`src/rtl/shift_pkg.sv`:
```
// shift_pkg: shared types and widths for the shift_sched round-robin shifter scheduler.
// Optional rsp_flags output is enabled by defining SHIFT_SCHED_FLAGS_EN.
package shift_pkg;
    localparam int DATA_W = 16;
    localparam int AMT_W  = 4;

    typedef enum logic [1:0] {
        SLL     = 2'd0,
        SRA     = 2'd1,
        ROR     = 2'd2,
        ILLEGAL = 2'd3
    } mode_e;

    typedef enum logic [1:0] {
        IDLE,
        EXEC,
        RESP
    } state_e;
endpackage

```
`src/rtl/shift_sched_if.sv`:
```
// shift_sched_if: request/response bundle between the requesters and the scheduler.
// The rsp_flags signal exists only when SHIFT_SCHED_FLAGS_EN is defined.
interface shift_sched_if import shift_pkg::*; #(
    parameter int NUM_REQ = 2,
    parameter int ID_W    = $clog2(NUM_REQ)
);
    logic [NUM_REQ-1:0]        req_valid;
    logic [NUM_REQ-1:0]        req_ready;
    logic [NUM_REQ*DATA_W-1:0] req_data;
    logic [NUM_REQ*AMT_W-1:0]  req_amt;
    logic [NUM_REQ*2-1:0]      req_mode;
    logic                      rsp_valid;
    logic                      rsp_ready;
    logic [DATA_W-1:0]         rsp_data;
    logic [ID_W-1:0]           rsp_id;
    logic                      rsp_err;
`ifdef SHIFT_SCHED_FLAGS_EN
    logic [2:0]                rsp_flags;

    modport master (
        output req_valid, req_data, req_amt, req_mode, rsp_ready,
        input  req_ready, rsp_valid, rsp_data, rsp_id, rsp_err, rsp_flags
    );
    modport slave (
        input  req_valid, req_data, req_amt, req_mode, rsp_ready,
        output req_ready, rsp_valid, rsp_data, rsp_id, rsp_err, rsp_flags
    );
`else
    modport master (
        output req_valid, req_data, req_amt, req_mode, rsp_ready,
        input  req_ready, rsp_valid, rsp_data, rsp_id, rsp_err
    );
    modport slave (
        input  req_valid, req_data, req_amt, req_mode, rsp_ready,
        output req_ready, rsp_valid, rsp_data, rsp_id, rsp_err
    );
`endif
endinterface

```
`src/rtl/shift_sched_rr_arbiter.sv`:
```
// rr_arbiter: combinational round-robin pick, searching from ptr_i upward modulo NUM_REQ.
module rr_arbiter #(
    parameter int NUM_REQ = 2,
    parameter int ID_W    = $clog2(NUM_REQ)
) (
    input  logic [NUM_REQ-1:0] req_i,
    input  logic [ID_W-1:0]    ptr_i,
    output logic [NUM_REQ-1:0] gnt_o,
    output logic [ID_W-1:0]    idx_o,
    output logic               any_o
);
    always_comb begin
        idx_o = '0;
        any_o = 1'b0;
        for (int i = 0; i < NUM_REQ; i++) begin
            if (!any_o && req_i[(int'(ptr_i) + i) % NUM_REQ]) begin
                any_o = 1'b1;
                idx_o = ID_W'((int'(ptr_i) + i) % NUM_REQ);
            end
        end
    end

    assign gnt_o = any_o ? NUM_REQ'(1) << idx_o : '0;
endmodule

```
`src/rtl/shift_sched_shifter.sv`:
```
// shifter: 16-bit barrel shifter with SLL, SRA and ROR; mode 3 passes the operand through.
module shifter import shift_pkg::*; (
    input  logic [DATA_W-1:0] data_i,
    input  logic [AMT_W-1:0]  amt_i,
    input  mode_e             mode_i,
    output logic [DATA_W-1:0] res_o
);
    logic [2*DATA_W-1:0] rot;
    logic signed [DATA_W-1:0] sra;

    assign rot = {data_i, data_i} >> amt_i;
    assign sra = $signed(data_i) >>> amt_i;
    assign res_o = mode_i == SLL ? data_i << amt_i :
                   mode_i == SRA ? sra :
                   mode_i == ROR ? rot[DATA_W-1:0] : data_i;
endmodule

```
`src/rtl/shift_sched.sv`:
```
// shift_sched: round-robin scheduler sharing one barrel shifter among NUM_REQ requesters.
// Define SHIFT_SCHED_FLAGS_EN to add the registered rsp_flags = {carry, negative, zero}.
module shift_sched import shift_pkg::*; #(
    parameter int NUM_REQ = 2,
    parameter int ID_W    = $clog2(NUM_REQ)
) (
    input logic          clk,
    input logic          rst_n,
    shift_sched_if.slave bus
);
    logic [NUM_REQ-1:0] gnt;
    logic [ID_W-1:0]    gnt_idx;
    logic               gnt_any;
    logic [ID_W-1:0]    ptr_d;
    logic [DATA_W-1:0]  sh_res;
    logic [DATA_W-1:0]  res_d;

    state_e             state_q;
    logic [ID_W-1:0]    rr_ptr_q;
    logic [ID_W-1:0]    id_q;
    logic [DATA_W-1:0]  data_q;
    logic [AMT_W-1:0]   amt_q;
    mode_e              mode_q;
    logic               rsp_valid_q;
    logic [DATA_W-1:0]  rsp_data_q;
    logic [ID_W-1:0]    rsp_id_q;
    logic               rsp_err_q;

    rr_arbiter #(.NUM_REQ(NUM_REQ), .ID_W(ID_W)) u_arb (
        .req_i (bus.req_valid),
        .ptr_i (rr_ptr_q),
        .gnt_o (gnt),
        .idx_o (gnt_idx),
        .any_o (gnt_any)
    );

    shifter u_shift (
        .data_i (data_q),
        .amt_i  (amt_q),
        .mode_i (mode_q),
        .res_o  (sh_res)
    );

    // Grants are offered only while idle and out of reset.
    assign bus.req_ready = (rst_n && state_q == IDLE) ? gnt : '0;
    assign ptr_d = (gnt_idx == ID_W'(NUM_REQ - 1)) ? '0 : gnt_idx + 1'b1;
    assign res_d = (mode_q == ILLEGAL) ? data_q : sh_res;

`ifdef SHIFT_SCHED_FLAGS_EN
    logic       carry_d;
    logic [2:0] flags_q;

    assign carry_d = (amt_q == '0 || mode_q == ILLEGAL) ? 1'b0 :
                     mode_q == SLL ? data_q[4'd0 - amt_q] :
                     mode_q == SRA ? data_q[amt_q - 4'd1] : sh_res[DATA_W-1];
    assign bus.rsp_flags = flags_q;

    always_ff @(posedge clk or negedge rst_n) begin
        if (!rst_n) flags_q <= '0;
        else if (state_q == EXEC) flags_q <= {carry_d, res_d[DATA_W-1], res_d == '0};
    end
`endif

    always_ff @(posedge clk or negedge rst_n) begin
        if (!rst_n) begin
            state_q     <= IDLE;
            rr_ptr_q    <= '0;
            id_q        <= '0;
            data_q      <= '0;
            amt_q       <= '0;
            mode_q      <= SLL;
            rsp_valid_q <= 1'b0;
            rsp_data_q  <= '0;
            rsp_id_q    <= '0;
            rsp_err_q   <= 1'b0;
        end else begin
            case (state_q)
                IDLE: if (gnt_any) begin
                    data_q   <= bus.req_data[gnt_idx*DATA_W +: DATA_W];
                    amt_q    <= bus.req_amt[gnt_idx*AMT_W +: AMT_W];
                    mode_q   <= mode_e'(bus.req_mode[gnt_idx*2 +: 2]);
                    id_q     <= gnt_idx;
                    rr_ptr_q <= ptr_d;
                    state_q  <= EXEC;
                end
                EXEC: begin
                    rsp_data_q  <= res_d;
                    rsp_err_q   <= mode_q == ILLEGAL;
                    rsp_id_q    <= id_q;
                    rsp_valid_q <= 1'b1;
                    state_q     <= RESP;
                end
                RESP: if (bus.rsp_ready) begin
                    rsp_valid_q <= 1'b0;
                    state_q     <= IDLE;
                end
                default: state_q <= IDLE;
            endcase
        end
    end

    assign bus.rsp_valid = rsp_valid_q;
    assign bus.rsp_data  = rsp_data_q;
    assign bus.rsp_id    = rsp_id_q;
    assign bus.rsp_err   = rsp_err_q;
endmodule

```
`src/flat_wrapper.sv`:
```
// flat-port wrapper written by rule: the top's interface ports become plain ports
module shift_sched_flat import shift_pkg::*;
#(
    parameter int NUM_REQ = 2,
    parameter int ID_W    = $clog2(NUM_REQ)
)
  (clk, rst_n, bus_req_valid, bus_req_data, bus_req_amt, bus_req_mode, bus_rsp_ready, bus_req_ready, bus_rsp_valid, bus_rsp_data, bus_rsp_id, bus_rsp_err);
  shift_sched_if #(.NUM_REQ(NUM_REQ), .ID_W(ID_W)) bus_i ();
  input logic clk;
  input logic rst_n;
  input wire logic [$bits(bus_i.req_valid)-1:0] bus_req_valid;
  input wire logic [$bits(bus_i.req_data)-1:0] bus_req_data;
  input wire logic [$bits(bus_i.req_amt)-1:0] bus_req_amt;
  input wire logic [$bits(bus_i.req_mode)-1:0] bus_req_mode;
  input wire logic [$bits(bus_i.rsp_ready)-1:0] bus_rsp_ready;
  output wire logic [$bits(bus_i.req_ready)-1:0] bus_req_ready;
  output wire logic [$bits(bus_i.rsp_valid)-1:0] bus_rsp_valid;
  output wire logic [$bits(bus_i.rsp_data)-1:0] bus_rsp_data;
  output wire logic [$bits(bus_i.rsp_id)-1:0] bus_rsp_id;
  output wire logic [$bits(bus_i.rsp_err)-1:0] bus_rsp_err;
  assign bus_i.req_valid = bus_req_valid;
  assign bus_i.req_data = bus_req_data;
  assign bus_i.req_amt = bus_req_amt;
  assign bus_i.req_mode = bus_req_mode;
  assign bus_i.rsp_ready = bus_rsp_ready;
  assign bus_req_ready = bus_i.req_ready;
  assign bus_rsp_valid = bus_i.rsp_valid;
  assign bus_rsp_data = bus_i.rsp_data;
  assign bus_rsp_id = bus_i.rsp_id;
  assign bus_rsp_err = bus_i.rsp_err;
  shift_sched #(.NUM_REQ(NUM_REQ), .ID_W(ID_W)) u_core (.clk(clk), .rst_n(rst_n), .bus(bus_i));
endmodule
```
`config.mk`:
```
export PLATFORM = asap7
export DESIGN_NAME = shift_sched_flat
export DESIGN_NICKNAME = d
export VERILOG_FILES = /design/src/rtl/shift_pkg.sv /design/src/rtl/shift_sched_if.sv /design/src/rtl/shift_sched_rr_arbiter.sv /design/src/rtl/shift_sched_shifter.sv /design/src/rtl/shift_sched.sv /design/src/flat_wrapper.sv
export SDC_FILE = /design/constraint.sdc
export NUM_CORES = 1
export LEC_CHECK = 0
export ABC_AREA = 1
export BUFFER_PORTS_ARGS = -buffer_cell BUFx2_ASAP7_75t_R
export CELL_PAD_IN_SITES_DETAIL_PLACEMENT = 2
export CELL_PAD_IN_SITES_GLOBAL_PLACEMENT = 2
export CORE_MARGIN = 1.2
export CORE_UTILIZATION = 30
export CORNER = TC
export CTS_BUF_LIST = BUFx8_ASAP7_75t_R
export CTS_CLUSTER_DIAMETER = 8
export DETAILED_ROUTE_END_ITERATION = 8
export PLACE_DENSITY_LB_ADDON = 0.1
export SLEW_MARGIN = 20
export SYNTH_ARGS = -nofsm -noshare
export SYNTH_HDL_FRONTEND = slang
export SYNTH_SLANG_ARGS = --single-unit
```
`constraint.sdc`:
```
# times in ps, capacitances in fF
create_clock -name clk -period 430 [get_ports clk]
set_clock_uncertainty 5 [all_clocks]
set_input_delay 129 -clock clk [delete_from_list [all_inputs] [get_ports clk]]
set_output_delay 129 -clock clk [all_outputs]
set_load 1 [all_outputs]
```
==> summary.md, run 1 <==
| Metric | Value |
|---|---|
| Setup crit start kind | `input pin` |
| Slew headroom | `51.8%` |
| RePlAce Congestion | `0.571` |
| Post-Syn Area | `66.1 µm²` |
| Final worst-path cycle share | `roughly 94%` |
| Post-CTS Resized | `0` |
| R2r setup slk | `roughly 97 ps` |
| Ant. Diodes | `0` |
| Hold Vio Cnt, Final | `0` |
| Syn. warnings | `1` |
| Final min period | `405 ps` |
| WL final | `1920 µm` |
| DR DRC count | `0` |
| Critical Path End Type | `output port` |
| Hold Buf Count CTS | `0` |
| H-tree Lvls | `2` |
| # clock sinks | `45` |
| Core Footprint | `216 µm²` |
| Hold path depth | `1` |
| Starting density of the core | `30.7%` |
| Cells after Synth | `558` |
| CTS Buf Count | `5` |
| CTS root buf | `BUFx8` |
| FF/Latch Area | `17.1 µm²` |
| Distinct cells, synth | `25` |
| Status | `completed` |
| Clock Path Buffers | `2` |
| VDD IR max | `5300 µV` |
| Vias | `5245` |
| RSZ-0062 raised after global routing | `no` |
| # rows | `54` |
| Post-synth top area share | `25.8%` |
| Leading area contributor after synthesis | `DFFASRHQNx1` |
| Routed wl M3 | `918 µm` |
| Reg-to-Reg End | `u_core.bus.rsp_data[14]$_DFFE_PN0P_` |
| Synth Register Bits | `45` |
| Finished Layout Cells | `765` |
| CTS tree | `built` |
| I/O pin cnt | `70` |
| Area Growth Syn to Fin | `13.7%` |
| M4 WL | `92 µm` |
| CP arrival | `271 ps` |
| Seq/Total Area, Yosys | `25.8%` |
| Vias in the first global route | `5206` |
| Largest net degree at the start of global routing | `38` |
| Worst Hold Class | `flip-flop to flip-flop` |
| Share of cells above drive strength 1 | `24.4%` |
| Hold WS | `52.1 ps` |
| M2 WL | `857 µm` |
| Multi-input gate area | `42.3 µm²` |
| DRT Pass-1 Iters | `4` |
| Fmax | `2470 MHz` |
| Nets | `705` |
| Total grt overflow | `0` |
| End of the worst hold path | `u_core.bus.rsp_valid$_DFFE_PN0P_` |
| Synth Area per Inst | `about 0.12 µm²` |
| Leak | `50.6 nW` |
| Drt wl/cell | `2.51 µm` |
| Crit path max-delay cell type | `OR3x1` |
| Die Width | `17.2 µm` |
| Worst Max-Slew Pin Slew | `154 ps` |
| Top area cells in the synthesized netlist | `DFFASRHQNx1, AOI21x1, OAI21x1` |
| PwrDens | `20200 nW/µm²` |
| Setup Fix Bufs, Post-CTS | `0` |
| IO buf count | `69` |
| WP data required | `296 ps` |
| Max-cap violations | `0` |
| Total track usage | `~8%` |
| Hold path startpoint | `u_core.bus.rsp_valid$_DFFE_PN0P_` |
| Fin. max-slew vios | `0` |
| Inst Count DP | `757` |
| DP Wirelength | `1560 µm` |
| Reg-to-reg critical path startpoint | `u_core.amt_q[0]$_DFFE_PN0P_` |
| Critical path class | `input pin to output port` |
| Fillers | `roughly 1300` |
| Die Span Y | `17.2 µm` |
| R2R cell count | `9` |
| CP Max Fanout | `7` |
| Crit-path cells | `BUFx2 > NOR2x1 > OR3x1 > NOR2x1 > AND2x2 > BUFx2` |
| Via/cell ratio | `6.86` |
| Routed Antenna Nets | `0` |
| Initial DRC Count | `84` |
| Final setup viols | `0` |
| Clk slew on worst S/H paths | `20 ps` |
| Die Area | `approximately 300 µm²` |
| CP peak stage delay | `approximately 47 ps` |
| Worst skew pair latency | `51 ps` |
| TNS Setup | `0 ps` |
| Global-route wire length before repair | `2970 µm` |
## critical path: cells and delay by family
family / cells / cell delay, ps
simple gates: 4 / 106
buf+inv: 2 / 35
## through the flow
stage | setup WS (ps) | power [W] | utilization (%) | area, µm²
after global routing | 18.9 | 0.00160 | 34.9 | 75.2
after global placement | 29.7 | 0.00143 | 34.4 | 74.1
after detailed placement | 26.0 | 0.00144 | 34.4 | 74.1
final | 24.9 | 0.00152 | 34.9 | 75.2
after CTS | 25.1 | 0.00153 | 34.9 | 75.2
after floorplan | 30.0 | 0.00128 | - | 68.1
## registers in the layout (all words and copies together) (netlist names)
name                  flops
u_core.rr_ptr_q           1
u_core.bus.rsp_err        1
u_core.mode_q             2
u_core.id_q               1
u_core.bus.rsp_data      16
u_core.state_q            2
u_core.bus.rsp_valid      1
u_core.bus.rsp_id         1
u_core.data_q            16
u_core.amt_q              4
## how the worst max path moves through the flow
stage,start,to,cells past startpoint
2_1_floorplan,bus_req_valid[0],bus_req_ready[1],5
3_3_place_gp,bus_req_valid[0],bus_req_ready[1],6
3_5_place_dp,bus_req_valid[0],bus_req_ready[1],6
4_1_cts,bus_req_valid[0],bus_req_ready[1],6
5_1_grt,bus_req_valid[0],bus_req_ready[1],6
6_report,bus_req_valid[0],bus_req_ready[1],6
## routing by layer
layer	track usage, %	vias to the layer above	part of all wire, %
M7	0	-	0
M6	0	0	0
M5	1.67	0	2.6
M4	1.73	40	4.8
M3	15.7	184	48
M2	19.3	2979	45
M1	-	2042	-
## report_power, final
group	total, W	internal [W]	switching [W]
clock	0.0000894	0.0000426	0.0000467
combinational	0.00117	0.000427	0.000746
sequential	0.000253	0.000215	0.0000384
## logic make-up after synthesis
logic type             count (synthesis)  synth area share (%)
and+or+nand+nor                      141                  19.0
buffers and inverters                105                  10.2
DFF                                   45                  25.8
AOI/OAI and AO/OA                    266                  45.0
other                                  1                0.0661
## cell type report
cell class / instances / share of cell area, %
clock buffers: 5 / 1.16
clock inverters: 3 / 0.291
inverters: 69 / 4.32
multi-input cells: 407 / 56.3
flip-flops and latches: 45 / 22.7
well taps: 108 / 4.19
tie cells: 45 / 2.62
repair buffers: 83 / 8.47
## Yosys cell counts
master / number
AND2x2: 32
AND3x1: 7
AO21x1: 60
AO21x2: 1
AO221x1: 22
AOI21x1: 98
AOI221x1: 1
AOI22x1: 2
BUFx12f: 2
BUFx2: 17
BUFx3: 12
BUFx4f: 2
BUFx6f: 3
DFFASRHQNx1: 45
INVx1: 60
INVx2: 8
INVx8: 1
NAND2x1: 54
NAND2x2: 4
NOR2x1: 42
OA21x2: 23
OAI21x1: 58
OAI22x1: 1
OR3x1: 2
TIEHIx1: 1
## cell usage in the layout (no fill, tap or decap), drive strengths merged, types with 2 or more instances in the layout
cell type   n
OA21       23
AO221      22
DFFASRHQN  45
INV        72
OR3         2
NOR2       42
AOI21      98
NAND2      58
AND3        7
AOI22       2
AO21       61
AND2       32
BUF        88
TIEHI      45
OAI21      58
(Power assumes the default switching activity.)
==> inputs of run 2 (changes only) <==
--- a/config.mk
+++ b/config.mk
@@ -12,11 +12,11 @@
 export CORE_MARGIN = 1.2
 export CORE_UTILIZATION = 30
 export CORNER = TC
-export CTS_BUF_LIST = BUFx8_ASAP7_75t_R
 export CTS_CLUSTER_DIAMETER = 8
 export DETAILED_ROUTE_END_ITERATION = 8
 export PLACE_DENSITY_LB_ADDON = 0.1
-export SLEW_MARGIN = 20
 export SYNTH_ARGS = -nofsm -noshare
 export SYNTH_HDL_FRONTEND = slang
+export SYNTH_HIERARCHICAL = 1
+export SYNTH_MINIMUM_KEEP_SIZE = 0
 export SYNTH_SLANG_ARGS = --single-unit
==> run 2 against run 1 <==
Sequential cell count is the same. Setup slack gained 38 ps. Die area grew 15%. Non-clock buffer count grew 6. Utilization shrank 0.87 points. Hold slack gained 0.60 ps. Sequential power shrank 8%. Routed wire length grew 21%. Critical path depth grew 6. Final cell count grew 17%. Critical path type is now flip-flop to flip-flop. Largest power group unchanged.
==> summary.md, run 2 <==
| Metric | Value |
|---|---|
| H-tree Lvls | `2` |
| DP Area | `86.0 µm²` |
| Internal power | `0.000665 W` |
| Async set or reset register ratio after synthesis | `100%` |
| Clock share of power | `4.6%` |
| Leak | `61.2 nW` |
| Worst Path Buf+Inv | `3` |
| Syn. warnings | `35` |
| VDD IR max | `4510 µV` |
| Switch share | `about three fifths` |
| WP data required | `467 ps` |
| # rows | `59` |
| Most used DFF post-synth | `DFFASRHQNx1` |
| Distinct cells, synth | `25` |
| Total track usage | `8.24%` |
| Clk slew on worst S/H paths | `26 ps` |
| Post-synth top area share | `21.9%` |
| Worst skew pair latency | `59 ps` |
| I/O pin cnt | `70` |
| Most common cell in the synthesized netlist | `OAI21x1` |
| Seq/Total Area, Yosys | `21.9%` |
| PwrDens | `18700 nW/µm²` |
| DP Wirelength | `1900 µm` |
| Initial DRC Count | `~100` |
| Sequential power share | `14.4%` |
| Hold WS | `52.7 ps` |
| Die Width | `18.5 µm` |
| CP peak stage delay | `59 ps` |
| Leading area contributor after synthesis | `DFFASRHQNx1` |
| Nets | `824` |
| Post-CTS Resized | `0` |
| Power Total | `between 0.0015 and 0.002 W` |
| Post-Syn Area | `77.8 µm²` |
| Core Footprint | `between 200 and 300 µm²` |
| Most frequent cells in the layout | `OAI21x1, NAND2x1, AOI21x1` |
| Critical path class | `flip-flop to flip-flop` |
| IO buf count | `69` |
| CTS Buf Count | `5` |
| Hold path startpoint | `u_core/bus.rsp_valid$_DFFE_PN0P_` |
| Critical Path End Type | `flip-flop` |
| # clock sinks | `45` |
| Drt wl/cell | `2.60 µm` |
| Share of cells above drive strength 1 | `23.1%` |
| Crit path max-delay cell type | `DFFASRHQNx1` |
| Via/cell ratio | `about 7` |
| Routed Antenna Nets | `0` |
| Die Area | `~340 µm²` |
| DRT Pass-1 Iters | `2` |
| CP Max Fanout | `16` |
| Global-route wire length before repair | `3520 µm` |
| Hold Buf Count CTS | `0` |
| Worst Hold Class | `flip-flop to flip-flop` |
| TNS Setup | `0 ps` |
| Vias in the first global route | `6111` |
| Vias | `~6200` |
| Status | `completed` |
| Ant. Diodes | `0` |
| RSZ-0062 raised after global routing | `no` |
| WL final | `around 2300 µm` |
| Starting density of the core | `30.5%` |
| Hold Vio Cnt, Final | `0` |
| Cells after Synth | `678` |
| CP arrival | `404 ps` |
| Fmax | `2730 MHz` |
| CTS tree | `built` |
| DR DRC count | `0` |
| Synth Register Bits | `45` |
| Setup Fix Bufs, Post-CTS | `0` |
| Clock Path Buffers | `2` |
| Worst Max-Slew Pin Slew | `162 ps` |
| Top area cells in the synthesized netlist | `DFFASRHQNx1, OAI21x1, AOI21x1` |
| Total grt overflow | `0` |
| Die Span Y | `18.5 µm` |
| Combinational Power Share | `about four fifths` |
| Final min period | `367 ps` |
| Fin. max-slew vios | `0` |
| Area Growth Syn to Fin | `11.6%` |
| Most common library cells after synthesis | `OAI21x1, NAND2x1, AOI21x1` |
| Setup crit start kind | `flip-flop` |
| Final worst-path cycle share | `85.3%` |
| Commonest non-fill, non-tap cell in the layout | `OAI21x1` |
| Fin area | `86.8 µm²` |
| Reg-to-reg critical path startpoint | `u_core/amt_q[0]$_DFFE_PN0P_` |
| Critical path launch point | `u_core/amt_q[0]$_DFFE_PN0P_` |
| Switching pwr | `0.000956 W` |
| Slew headroom | `49.4%` |
| Final setup viols | `0` |
| CTS root buf | `BUFx4` |
| RePlAce Congestion | `roughly 0.58` |
| Largest net degree at the start of global routing | `45` |
| Max-cap violations | `0` |
| Largest delay share family, worst path | `compound AO/OA/AOI/OAI gates` |
| Top cell by count, worst path | `OAI21x1` |
| Synth Area per Inst | `0.115 µm²` |
| Crit-path cells | `INVx1 > BUFx3 > NAND2x1 > AOI21x1 > INVx2 > AOI21x1 > OAI21x1 > AOI21x1 > OAI21x1 > NAND2x1 > OAI21x1 > OAI21x1` |
[run 2: cells by family after synthesis]
family	after synthesis	synth area share, %
compound gates	298	43.3
simple gates	213	24.8
buf+inv	121	10.0
flops	45	21.9
other cells	1	0.0562
[run 2: final timing paths]
check / slack [ps] / cells after the start / endpoint
max reg2reg: 63 / 12 / u_core/bus.rsp_data[6]$_DFFE_PN0P_
max in group asynchronous: 271 / 2 / u_core/mode_q[0]$_DFFE_PN0P_
min: 53 / 1 / u_core/bus.rsp_valid$_DFFE_PN0P_
min in group asynchronous: 54 / 1 / u_core/rr_ptr_q$_DFFE_PN0P_
min reg2reg: 53 / 1 / u_core/bus.rsp_valid$_DFFE_PN0P_
max: 63 / 12 / u_core/bus.rsp_data[6]$_DFFE_PN0P_
[run 2: per-stage QoR]
stage	worst slack [ps]	utilization, %	cells
finish	63.3	34.0	894
global route	49.3	34.0	894
CTS	63.7	34.0	894
detailed placement	63.0	33.7	886
global placement	66.9	33.7	886
floorplan	85.4	-	722
[run 2: final cells by class]
type	count	area (µm²)
fill	1608	169
multi-input combinational	511	53.0
sequential	45	17.1
timing repair buffer	89	6.90
inverter	78	3.69
tap	118	3.44
tie	45	1.97
clock buffer	7	0.758
clock inverter	1	0.0729
[run 2: worst register-to-register path, stage by stage (launching register included)]
cell and delay, ps:
DFFASRHQNx1 59, INVx1 37, BUFx3 50, NAND2x1 36, AOI21x1 30, INVx2 18, AOI21x1 21, OAI21x1 16
AOI21x1 17, OAI21x1 12, NAND2x1 20, OAI21x1 13, OAI21x1 15
[run 2: power groups by stage]
stage	Clock, W	Combinational [W]	Sequential [W]
3_5_place_dp	0	0.00132	0.000238
2_1_floorplan	0	0.00115	0.000233
4_1_cts	0.0000764	0.00133	0.000234
5_1_grt	0.0000798	0.00139	0.000238
6_report	0.0000742	0.00131	0.000234
3_3_place_gp	0	0.00131	0.000238
[run 2: metal layers]
| layer | vias up | GRT usage (%) | wire (µm) |
|---|---|---|---|
| M4 | 43 | 1.48 | 88 |
| M6 | 0 | 0 | 0 |
| M1 | 2382 | - | - |
| M3 | 203 | 17.3 | 1170 |
| M2 | 3618 | 19.6 | 1010 |
| M7 | - | 0 | 0 |
| M5 | 0 | 1.28 | 50 |
==> inputs of run 3 (changes only) <==
--- a/config.mk
+++ b/config.mk
@@ -14,6 +14,7 @@
 export CORNER = TC
 export CTS_CLUSTER_DIAMETER = 8
 export DETAILED_ROUTE_END_ITERATION = 8
+export GPL_ROUTABILITY_DRIVEN = 0
 export PLACE_DENSITY_LB_ADDON = 0.1
 export SYNTH_ARGS = -nofsm -noshare
 export SYNTH_HDL_FRONTEND = slang
==> constraint.sdc (replaced) <==
# times in ps, capacitances in fF
create_clock -name clk -period 330 [get_ports clk]
set_clock_uncertainty 5 [all_clocks]
set_input_delay 99 -clock clk [delete_from_list [all_inputs] [get_ports clk]]
set_output_delay 99 -clock clk [all_outputs]
set_load 1 [all_outputs]
==> run 3 against run 2 <==
The run now ends with setup timing unresolved. Critical path depth is the same. Via count up 3.4%. Routed wire length rose by 7.1%. Critical endpoint is now u_core/bus.rsp_data[9]$_DFFE_PN0P_. Largest power group unchanged.
==> summary.md, run 3 (synthesis gave the netlist of run 2 again) <==
| Metric | Value |
|---|---|
| DP Area | `~90 µm²` |
| Critical path class | `flip-flop to flip-flop` |
| VDD IR max | `8570 µV` |
| Critical path launch point | `u_core/amt_q[0]$_DFFE_PN0P_` |
| Routed Antenna Nets | `0` |
| Nets | `865` |
| Starting density of the core | `around 30%` |
| CP arrival | `381 ps` |
| WL final | `2490 µm` |
| WP data required | `379 ps` |
| CP Max Fanout | `16` |
| Die Area | `343 µm²` |
| Area Growth Syn to Fin | `17.6%` |
| Share of cells above drive strength 1 | `28.2%` |
| Failing checks | `setup timing` |
| Setup WS pre-CTS | `-1.64 ps` |
| Fmax | `roughly 3000 MHz` |
| Most frequent cells in the layout | `OAI21x1, AOI21x1, NAND2x1` |
| PnR worst setup slack | `-2.02 ps` |
| Worst Max-Slew Pin Slew | `167 ps` |
| Die Span Y | `roughly 19 µm` |
| IO buf count | `69` |
| Reg-to-Reg End | `u_core/bus.rsp_data[9]$_DFFE_PN0P_` |
| Reg-to-reg critical path startpoint | `u_core/amt_q[0]$_DFFE_PN0P_` |
| CTS Buf Count | `5` |
| Routed wl M3 | `1280 µm` |
| Leak | `67.9 nW` |
| PwrDens | `24800 nW/µm²` |
| R2r setup slk | `-2 ps` |
| Largest net degree at the start of global routing | `46` |
| Critical Path End Type | `flip-flop` |
| Commonest non-fill, non-tap cell in the layout | `OAI21x1` |
| Worst skew pair latency | `about 60 ps` |
| CTS tree | `built` |
| Clock Path Buffers | `2` |
| Hold Buf Count CTS | `0` |
| Global-route wire length before repair | `3770 µm` |
| Highest metal used | `M5` |
| M2 WL | `1040 µm` |
| Die Width | `roughly 19 µm` |
| Setup crit start kind | `flip-flop` |
| Core Footprint | `255 µm²` |
| Total track usage | `8.87%` |
| DRT Pass-1 Iters | `2` |
| Status | `complete, but fails checks` |
| Worst Hold Class | `input pin to flip-flop` |
| Via/cell ratio | `6.91` |
| Total grt overflow | `0` |
| Vias in the first global route | `6416` |
| Clk slew on worst S/H paths | `27 ps` |
| # rows | `59` |
| Fin area | `91.6 µm²` |
| # clock sinks | `between 40 and 50` |
| Vias | `6457` |
| CTS root buf | `BUFx4` |
| DR DRC count | `0` |
| Drt wl/cell | `around 2.7 µm` |
| Slew headroom | `47.9%` |
| Fin. max-slew vios | `0` |
| Hold Vio Cnt, Final | `0` |
| TNS Setup | `-2.02 ps` |
| Max-cap violations | `0` |
| Final worst-path cycle share | `101%` |
| Final min period | `332 ps` |
| R2R cell count | `12` |
| DP Wirelength | `2110 µm` |
| I/O pin cnt | `70` |
| Ant. Diodes | `0` |
| RSZ-0062 raised after global routing | `yes` |
| Crit path capture | `u_core/bus.rsp_data[9]$_DFFE_PN0P_` |
| Initial DRC Count | `60` |
| H-tree Lvls | `2` |
| Final setup viols | `1` |
| Fin util | `35.8%` |
| M4 WL | `roughly 120 µm` |
## run 3: per-stage QoR
step	total power [W]	hold WS (ps)	cells
global placement	0.00214	54.1	921
CTS	0.00227	51.0	930
global route	0.00238	48.7	934
detailed placement	0.00216	56.9	921
floorplan	0.00180	51.1	722
finish	0.00227	52.6	934
## run 3: report_power, final
| part | leakage [nW] | switching [W] | internal [W] |
|---|---|---|---|
| clock network | 0.981 | 0.0000564 | 0.0000416 |
| registers | 7.68 | 0.0000348 | 0.000269 |
| logic | 59.2 | 0.00121 | 0.000658 |
| total | 67.9 | 0.00130 | 0.000969 |
## run 3: timing repair
action,in CTS,in global routing
resized for setup,3,10
endpoints found under the setup margin,4,17
setup buffers,2,4
pin swaps,1,11
## run 3: cell type report
type	instances	area, µm²
timing repair buffer	130	11.1
fill	1591	164
tie	45	1.97
inverter	78	3.78
sequential	45	17.1
clock buffer	6	0.714
clock inverter	1	0.0729
multi-input combinational	511	53.4
tap	118	3.44
## run 3: worst min path at each step
stage,from,end,slack (ps),depth (start not counted)
after floorplan,u_core/bus.rsp_valid$_DFFE_PN0P_,u_core/bus.rsp_valid$_DFFE_PN0P_,51,1
after global placement,u_core/bus.rsp_valid$_DFFE_PN0P_,u_core/bus.rsp_valid$_DFFE_PN0P_,54,1
after detailed placement,u_core/bus.rsp_valid$_DFFE_PN0P_,u_core/bus.rsp_valid$_DFFE_PN0P_,57,1
after CTS,bus_req_data[4],u_core/data_q[4]$_DFFE_PN0P_,51,3
after global routing,bus_req_data[4],u_core/data_q[4]$_DFFE_PN0P_,49,3
final,bus_req_data[4],u_core/data_q[4]$_DFFE_PN0P_,53,3
## run 3: routing by layer
layer | up-vias | GRT usage [%]
M2 | 3731 | 20.4
M1 | 2463 | -
M5 | 0 | 1.40
M7 | - | 0
M3 | 216 | 19.1
M4 | 47 | 1.77
M6 | 0 | 0
## run 3: critical path: stages (launching register included)
cell	delay (ps)
DFFASRHQNx1	64
INVx2	16
BUFx6f	25
INVx11	16
NAND2x2	24
AOI21x1	24
OAI21x1	31
AOI21x1	16
OA21x2	27
NOR2x1	14
OAI21x1	18
NAND2x1	20
AOI21x1	15
